File: src/rtl/iq_pkg.sv
// Shared types, default sizes and lane helpers for the multi-issue
// instruction queue.
package iq_pkg;

  localparam int IQ_DEPTH = 16;
  localparam int IQ_ENQ_W = 2;
  localparam int IQ_DEQ_W = 2;
  localparam int IQ_XLEN  = 32;

  // One queue entry as seen by decode.
  typedef struct packed {
    logic [IQ_XLEN-1:0] instr;
    logic [IQ_XLEN-1:0] pc;
  } iq_entry_t;

  // Number of set bits among the low w bits of v.
  function automatic int unsigned popcount(input logic [31:0] v, input int unsigned w);
    int unsigned n;
    n = 0;
    for (int unsigned i = 0; i < 32; i++) begin
      if (i < w && v[i]) n++;
    end
    return n;
  endfunction

  // Length of the run of ones starting at bit 0, limited to the low w bits.
  // A non-thermometer pattern therefore only yields the lanes below the
  // first zero.
  function automatic int unsigned therm_len(input logic [31:0] v, input int unsigned w);
    int unsigned n;
    logic        run;
    n   = 0;
    run = 1'b1;
    for (int unsigned i = 0; i < 32; i++) begin
      if (run && i < w) begin
        if (v[i]) n++;
        else run = 1'b0;
      end
    end
    return n;
  endfunction

  // True when the low w bits of v form a contiguous run from bit 0.
  function automatic logic is_therm(input logic [31:0] v, input int unsigned w);
    return popcount(v, w) == therm_len(v, w);
  endfunction

endpackage

File: src/rtl/iq_storage_mw.sv
// Register array with ENQ_W write ports and DEQ_W read ports. Port i
// addresses base+i with natural wrap, so lanes may straddle the last slot.
module iq_storage_mw #(
  parameter int DEPTH = 16,
  parameter int ENQ_W = 2,
  parameter int DEQ_W = 2,
  parameter int W     = 64,
  parameter int IDX_W = $clog2(DEPTH)
) (
  input  logic                 clk,
  input  logic [ENQ_W-1:0]     wr_en,
  input  logic [IDX_W-1:0]     wr_base,
  input  logic [ENQ_W*W-1:0]   wr_data,
  input  logic [IDX_W-1:0]     rd_base,
  output logic [DEQ_W*W-1:0]   rd_data
);

  logic [W-1:0]     mem     [DEPTH];
  logic [IDX_W-1:0] wr_addr [ENQ_W];
  logic [IDX_W-1:0] rd_addr [DEQ_W];

  // Per-lane slot addresses; truncation to IDX_W bits is the modulo wrap.
  always_comb begin
    for (int i = 0; i < ENQ_W; i++) wr_addr[i] = wr_base + IDX_W'(i);
    for (int i = 0; i < DEQ_W; i++) rd_addr[i] = rd_base + IDX_W'(i);
  end

  // Write enabled lanes; lane addresses are distinct because ENQ_W <= DEPTH.
  always_ff @(posedge clk) begin
    for (int i = 0; i < ENQ_W; i++) begin
      if (wr_en[i]) mem[wr_addr[i]] <= wr_data[i*W +: W];
    end
  end

  // Combinational read of the DEQ_W entries starting at the head.
  always_comb begin
    rd_data = '0;
    for (int i = 0; i < DEQ_W; i++) rd_data[i*W +: W] = mem[rd_addr[i]];
  end

endmodule

File: src/rtl/multi_issue_instruction_queue.sv
// N-wide circular instruction queue between fetch and decode.
// Handshake: fetch presents enq_valid (thermometer from lane 0) and the
// whole group is accepted on an edge where enq_ready=1, otherwise dropped
// and fetch retries. enq_ready depends on registered count only. Decode
// sees deq_valid/deq_* combinationally and consumes deq_take head entries
// at the edge; takes beyond the valid count are clamped. flush wins over
// both sides and empties the queue.
module multi_issue_instruction_queue
  import iq_pkg::*;
#(
  parameter int DEPTH     = IQ_DEPTH,
  parameter int ENQ_W     = IQ_ENQ_W,
  parameter int DEQ_W     = IQ_DEQ_W,
  parameter int XLEN      = IQ_XLEN,
  parameter int AF_THRESH = DEPTH - 4
) (
  input  logic                         clk,
  input  logic                         rst,
  input  logic                         flush,
  input  logic [ENQ_W-1:0]             enq_valid,
  input  logic [ENQ_W*XLEN-1:0]        enq_instr,
  input  logic [ENQ_W*XLEN-1:0]        enq_pc,
  output logic                         enq_ready,
  output logic [DEQ_W-1:0]             deq_valid,
  output logic [DEQ_W*XLEN-1:0]        deq_instr,
  output logic [DEQ_W*XLEN-1:0]        deq_pc,
  input  logic [$clog2(DEQ_W+1)-1:0]   deq_take,
  output logic [$clog2(DEPTH+1)-1:0]   count,
  output logic                         empty,
  output logic                         full,
  output logic                         almost_full
);

  localparam int IDX_W = $clog2(DEPTH);
  localparam int CNT_W = $clog2(DEPTH + 1);
  localparam int EW    = 2 * XLEN;

  logic [IDX_W-1:0]    head;
  logic [IDX_W-1:0]    tail;
  logic [CNT_W-1:0]    enq_n;
  logic [CNT_W-1:0]    avail;
  logic [CNT_W-1:0]    take_n;
  logic [ENQ_W-1:0]    wr_en;
  logic [ENQ_W*EW-1:0] wr_data;
  logic [DEQ_W*EW-1:0] rd_data;

  // Handshake, accepted/consumed entry counts and status flags.
  always_comb begin
    enq_ready   = (DEPTH - int'(count)) >= ENQ_W;
    enq_n       = enq_ready ? CNT_W'(therm_len(32'(enq_valid), ENQ_W)) : '0;
    avail       = (int'(count) > DEQ_W) ? CNT_W'(DEQ_W) : count;
    take_n      = (CNT_W'(deq_take) > avail) ? avail : CNT_W'(deq_take);
    empty       = (count == '0);
    full        = (int'(count) == DEPTH);
    almost_full = (int'(count) >= AF_THRESH);
    for (int i = 0; i < DEQ_W; i++) deq_valid[i] = (int'(count) > i);
  end

  // Lane write enables and packing of {instr, pc} per lane.
  always_comb begin
    wr_en   = '0;
    wr_data = '0;
    for (int i = 0; i < ENQ_W; i++) begin
      wr_en[i]            = !flush && (i < int'(enq_n));
      wr_data[i*EW +: EW] = {enq_instr[i*XLEN +: XLEN], enq_pc[i*XLEN +: XLEN]};
    end
  end

  // Unpack head entries for decode.
  always_comb begin
    deq_instr = '0;
    deq_pc    = '0;
    for (int i = 0; i < DEQ_W; i++) begin
      deq_instr[i*XLEN +: XLEN] = rd_data[i*EW + XLEN +: XLEN];
      deq_pc[i*XLEN +: XLEN]    = rd_data[i*EW +: XLEN];
    end
  end

  iq_storage_mw #(
    .DEPTH (DEPTH),
    .ENQ_W (ENQ_W),
    .DEQ_W (DEQ_W),
    .W     (EW),
    .IDX_W (IDX_W)
  ) u_storage (
    .clk     (clk),
    .wr_en   (wr_en),
    .wr_base (tail),
    .wr_data (wr_data),
    .rd_base (head),
    .rd_data (rd_data)
  );

  // Pointer and occupancy update; flush discards both sides of the cycle.
  always_ff @(posedge clk or posedge rst) begin
    if (rst) begin
      head  <= '0;
      tail  <= '0;
      count <= '0;
    end else if (flush) begin
      head  <= '0;
      tail  <= '0;
      count <= '0;
    end else begin
      head  <= head + IDX_W'(take_n);
      tail  <= tail + IDX_W'(enq_n);
      count <= count + enq_n - take_n;
    end
  end

endmodule

File: config.mk
export PLATFORM = asap7
export DESIGN_NAME = multi_issue_instruction_queue
export DESIGN_NICKNAME = d
export VERILOG_FILES = /design/src/rtl/iq_pkg.sv /design/src/rtl/iq_storage_mw.sv /design/src/rtl/multi_issue_instruction_queue.sv
export SDC_FILE = /design/constraint.sdc
export NUM_CORES = 2
export LEC_CHECK = 0
export BUFFER_PORTS_ARGS = -buffer_cell BUFx2_ASAP7_75t_R
export CAP_MARGIN = 0
export CORE_MARGIN = 1.2
export CORE_UTILIZATION = 40
export CORNER = TC
export DETAILED_ROUTE_END_ITERATION = 7
export PLACE_DENSITY = 0.66
export SYNTH_ARGS = -nofsm -noshare
export SYNTH_HDL_FRONTEND = slang
export SYNTH_SLANG_ARGS = --single-unit
File: constraint.sdc
# times in ps, capacitances in fF
create_clock -name clk -period 562 [get_ports clk]
set_input_delay 84.3 -clock clk [delete_from_list [all_inputs] [get_ports clk]]
set_output_delay 84.3 -clock clk [all_outputs]
set_load 2 [all_outputs]
==> impl_metrics.toml <==
[layout]
finalNetCount = 7613
diodes = 0
num-fill-cells = 11078
layout.cells.non_filler = 7972
fin_util_pct = 42.0
area_growth_pct = 4.20
drive_above_1_share_pct = 28.8

[synthesis]
synth-seq-cells = 1037
synth_largest_area_cell = "DFFHQNx1"
yosysSeqAreaShare_pct = 32.0
synthFlopType = "DFFHQNx1"
synthArstFlopShare_pct = 1.25
synthCells = 7753
synth_most_common_cell = "DFFHQNx1"
ys_top_cells_by_area = "DFFHQNx1, AO221x1, OA211x2"
synth_area_sq_um = 949
avgSynthCellArea_sq_um = 0.122
yosysWarnings = 1
ys_types = 44
synth_common_cells = "DFFHQNx1, BUFx2, INVx1"
synth_top_area_share_pct = 31.5

[critical_path]
reg2reg_depth = 6
arrival_ps = 558
worstSetupPathType = "reg2out"
r2r_slack_ps = 42
critPathMaxFanout = 61
r2r_end = "u_storage.mem[12][17]"
end_kind = "output pin"
r2r-start = "count[3]"
startpoint_type = "register"
required_ps = 478

[timing]
setup_violations = 102
max_freq_mhz = 1560
hold_violations = 0
rsz0062_at_grt = "yes"
period_minus_slack_ps = 643
tightest_slew_ps = 271
setup_slack_ps = -80.5
drv_slew = 0
holdWs_ps = 23.4
fin_crit_sh_pct = 114
slew_headroom_pct = 15.2
clock_skew_ps = 16.2

[cts]
h-tree-depth = 2
clk_path_buf_depth = 3
tritoncts = "built"
cts.clk_slew.worst_paths_ps = 23
cts_num_sinks = 1037
root_buffer = "BUFx16f"
clk_latency_ps = 106
numCtsBuffers = 59

[die]
die_w_um = 51.1
initial_core_util_pct = 40.3
die-area_sq_um = 2610
coreArea_sq_um = 2350
die_y_um = 51.1
rows = 179
io_pins = 274

[global_route]
grt_max_degree = 122
gr-total-overflow = 0
grt_pass1_vias = 68640
grt_usage_pct = 15.2
grt_first_pass_wirelength_mm = 47.5

[status]
violations = "setup timing"
outcome = "finished, violations left"

[detailed_routing]
drt-total-wl_mm = 35.8
firstDrtPassIters = 5
antenna_left = 0
drt_iter0_drc = 3688
viasPerCell = 10.6
wl_per_cell_um = 4.49
drc = 0
vias = 84792

[placed_design]
portBuffers = 273
dp_hpwl_mm = 19.3
place_inst = 7781
place_congestion = 0.600

[power]
p_per_area_nw_per_um2 = 12700
p_leak_nw = 920
ir_drop_uv = 5020

[worst_hold_path]
hold_path.class = "in2reg"
hold_path.startpoint = "enq_pc[36]"
hold_end = "u_storage.mem[1][4]"
min_path_cells = 2

[job]
drv_cap = 0
## repair_timing
| item | 4_1_cts | 5_1_grt |
|---|---|---|
| resized for setup | 91 | 81 |
| pin swaps | 26 | 79 |
| gates cloned | 15 | 18 |
| hold endpoints to repair | 10 | 0 |
| setup endpoints to repair | 128 | 119 |
| hold buffers | 1 | 0 |
| setup buffers | 27 | 18 |
## per-layer routing
| layer | global-route usage, % | wire [um] | up-vias |
|---|---|---|---|
| M5 | 3.91 | 1680 | 63 |
| M7 | 0.0655 | 18 | - |
| M4 | 6.79 | 7280 | 1327 |
| M3 | 30.2 | 16300 | 10771 |
| M6 | 0.0492 | 36 | 6 |
| M1 | - | - | 27511 |
| M2 | 33.5 | 10500 | 45114 |
## per-stage QoR
stage	setup slack [ps]	TNS, ps	instance area [sq um]	power (mW)
after global placement	36.1	0	938	10.0
after CTS	-4.42	-9.09	979	12.2
final	-80.5	-3253	989	12.6
after global routing	-78.9	-3560	989	12.8
after detailed placement	40.2	0	938	10.1
after floorplan	126	0	949	8.90
## state kept, by name, summed over array words and instances, names as in the netlist
register and cells:
head 4, count 5, u_storage.mem 1024, tail 4
## cells in the final DEF, fill, tap and decap left out, types with 47 or more instances in the layout
master,Yosys,final
DFFHQNx1,1024,1024
NOR2x1,743,742
INVx1,744,740
AO221x1,711,711
OA211x2,669,669
NAND2x1,671,667
AO21x1,606,595
AO32x1,271,271
BUFx2,790,269
OR3x1,229,229
OA21x2,205,205
AND2x2,185,182
AND3x1,180,179
OA22x2,152,152
AO21x2,120,131
BUFx3,98,126
BUFx6f,16,89
OAI22x1,79,79
BUFx24,0,62
OR2x2,47,47
## final cells by class
class                           instances  area [sq um]  area share (%)
Clock buffer                           84          29.1            2.94
Clock inverter                         26          2.68           0.271
Inverter                              744          32.7            3.31
Multi-Input combinational cell       5054           542            54.9
Sequential cell                      1037           304            30.7
Tap cell                              448          13.1            1.32
Tie cell                               13         0.569          0.0575
Timing Repair Buffer                  566          64.6            6.54
## power by group
part	switching [mW]	total, mW	internal, mW
Combinational	3.38	7.00	3.62
Clock	0.869	2.04	1.17
Sequential	0.474	3.51	3.04
Total	4.72	12.6	7.83
## worst max-delay path by stage
stage / startpoint / to / slack (ps)
after global routing: head[2] / deq_pc[22] / -79
after CTS: head[2] / deq_pc[25] / -4
final: head[2] / deq_pc[13] / -81
after detailed placement: head[0] / deq_pc[55] / 40
after global placement: head[0] / deq_pc[55] / 36
after floorplan: count[2] / count[3] / 126
## logic make-up after synthesis
family | Yosys count | synth area share (%)
AO/OA/AOI/OAI | 2918 | 37.1
XOR/XNOR | 11 | 0.186
adder cells (fa/ha/maj) | 3 | 0.0645
buffers and inverters | 1662 | 10.9
flip-flops | 1037 | 32.0
other | 1 | 0.00461
AND/OR/NAND/NOR | 2121 | 19.7
## critical path, cell delays in order, from the launching register on
cell and delay (ps):
DFFASRHQNx1 74, BUFx6f 31, INVx4 24, BUFx12f 31, OA211x2 102, OA21x2 26
AO21x1 22, AO21x1 30, BUFx2 29
Power figures use the tool's default switching activity.
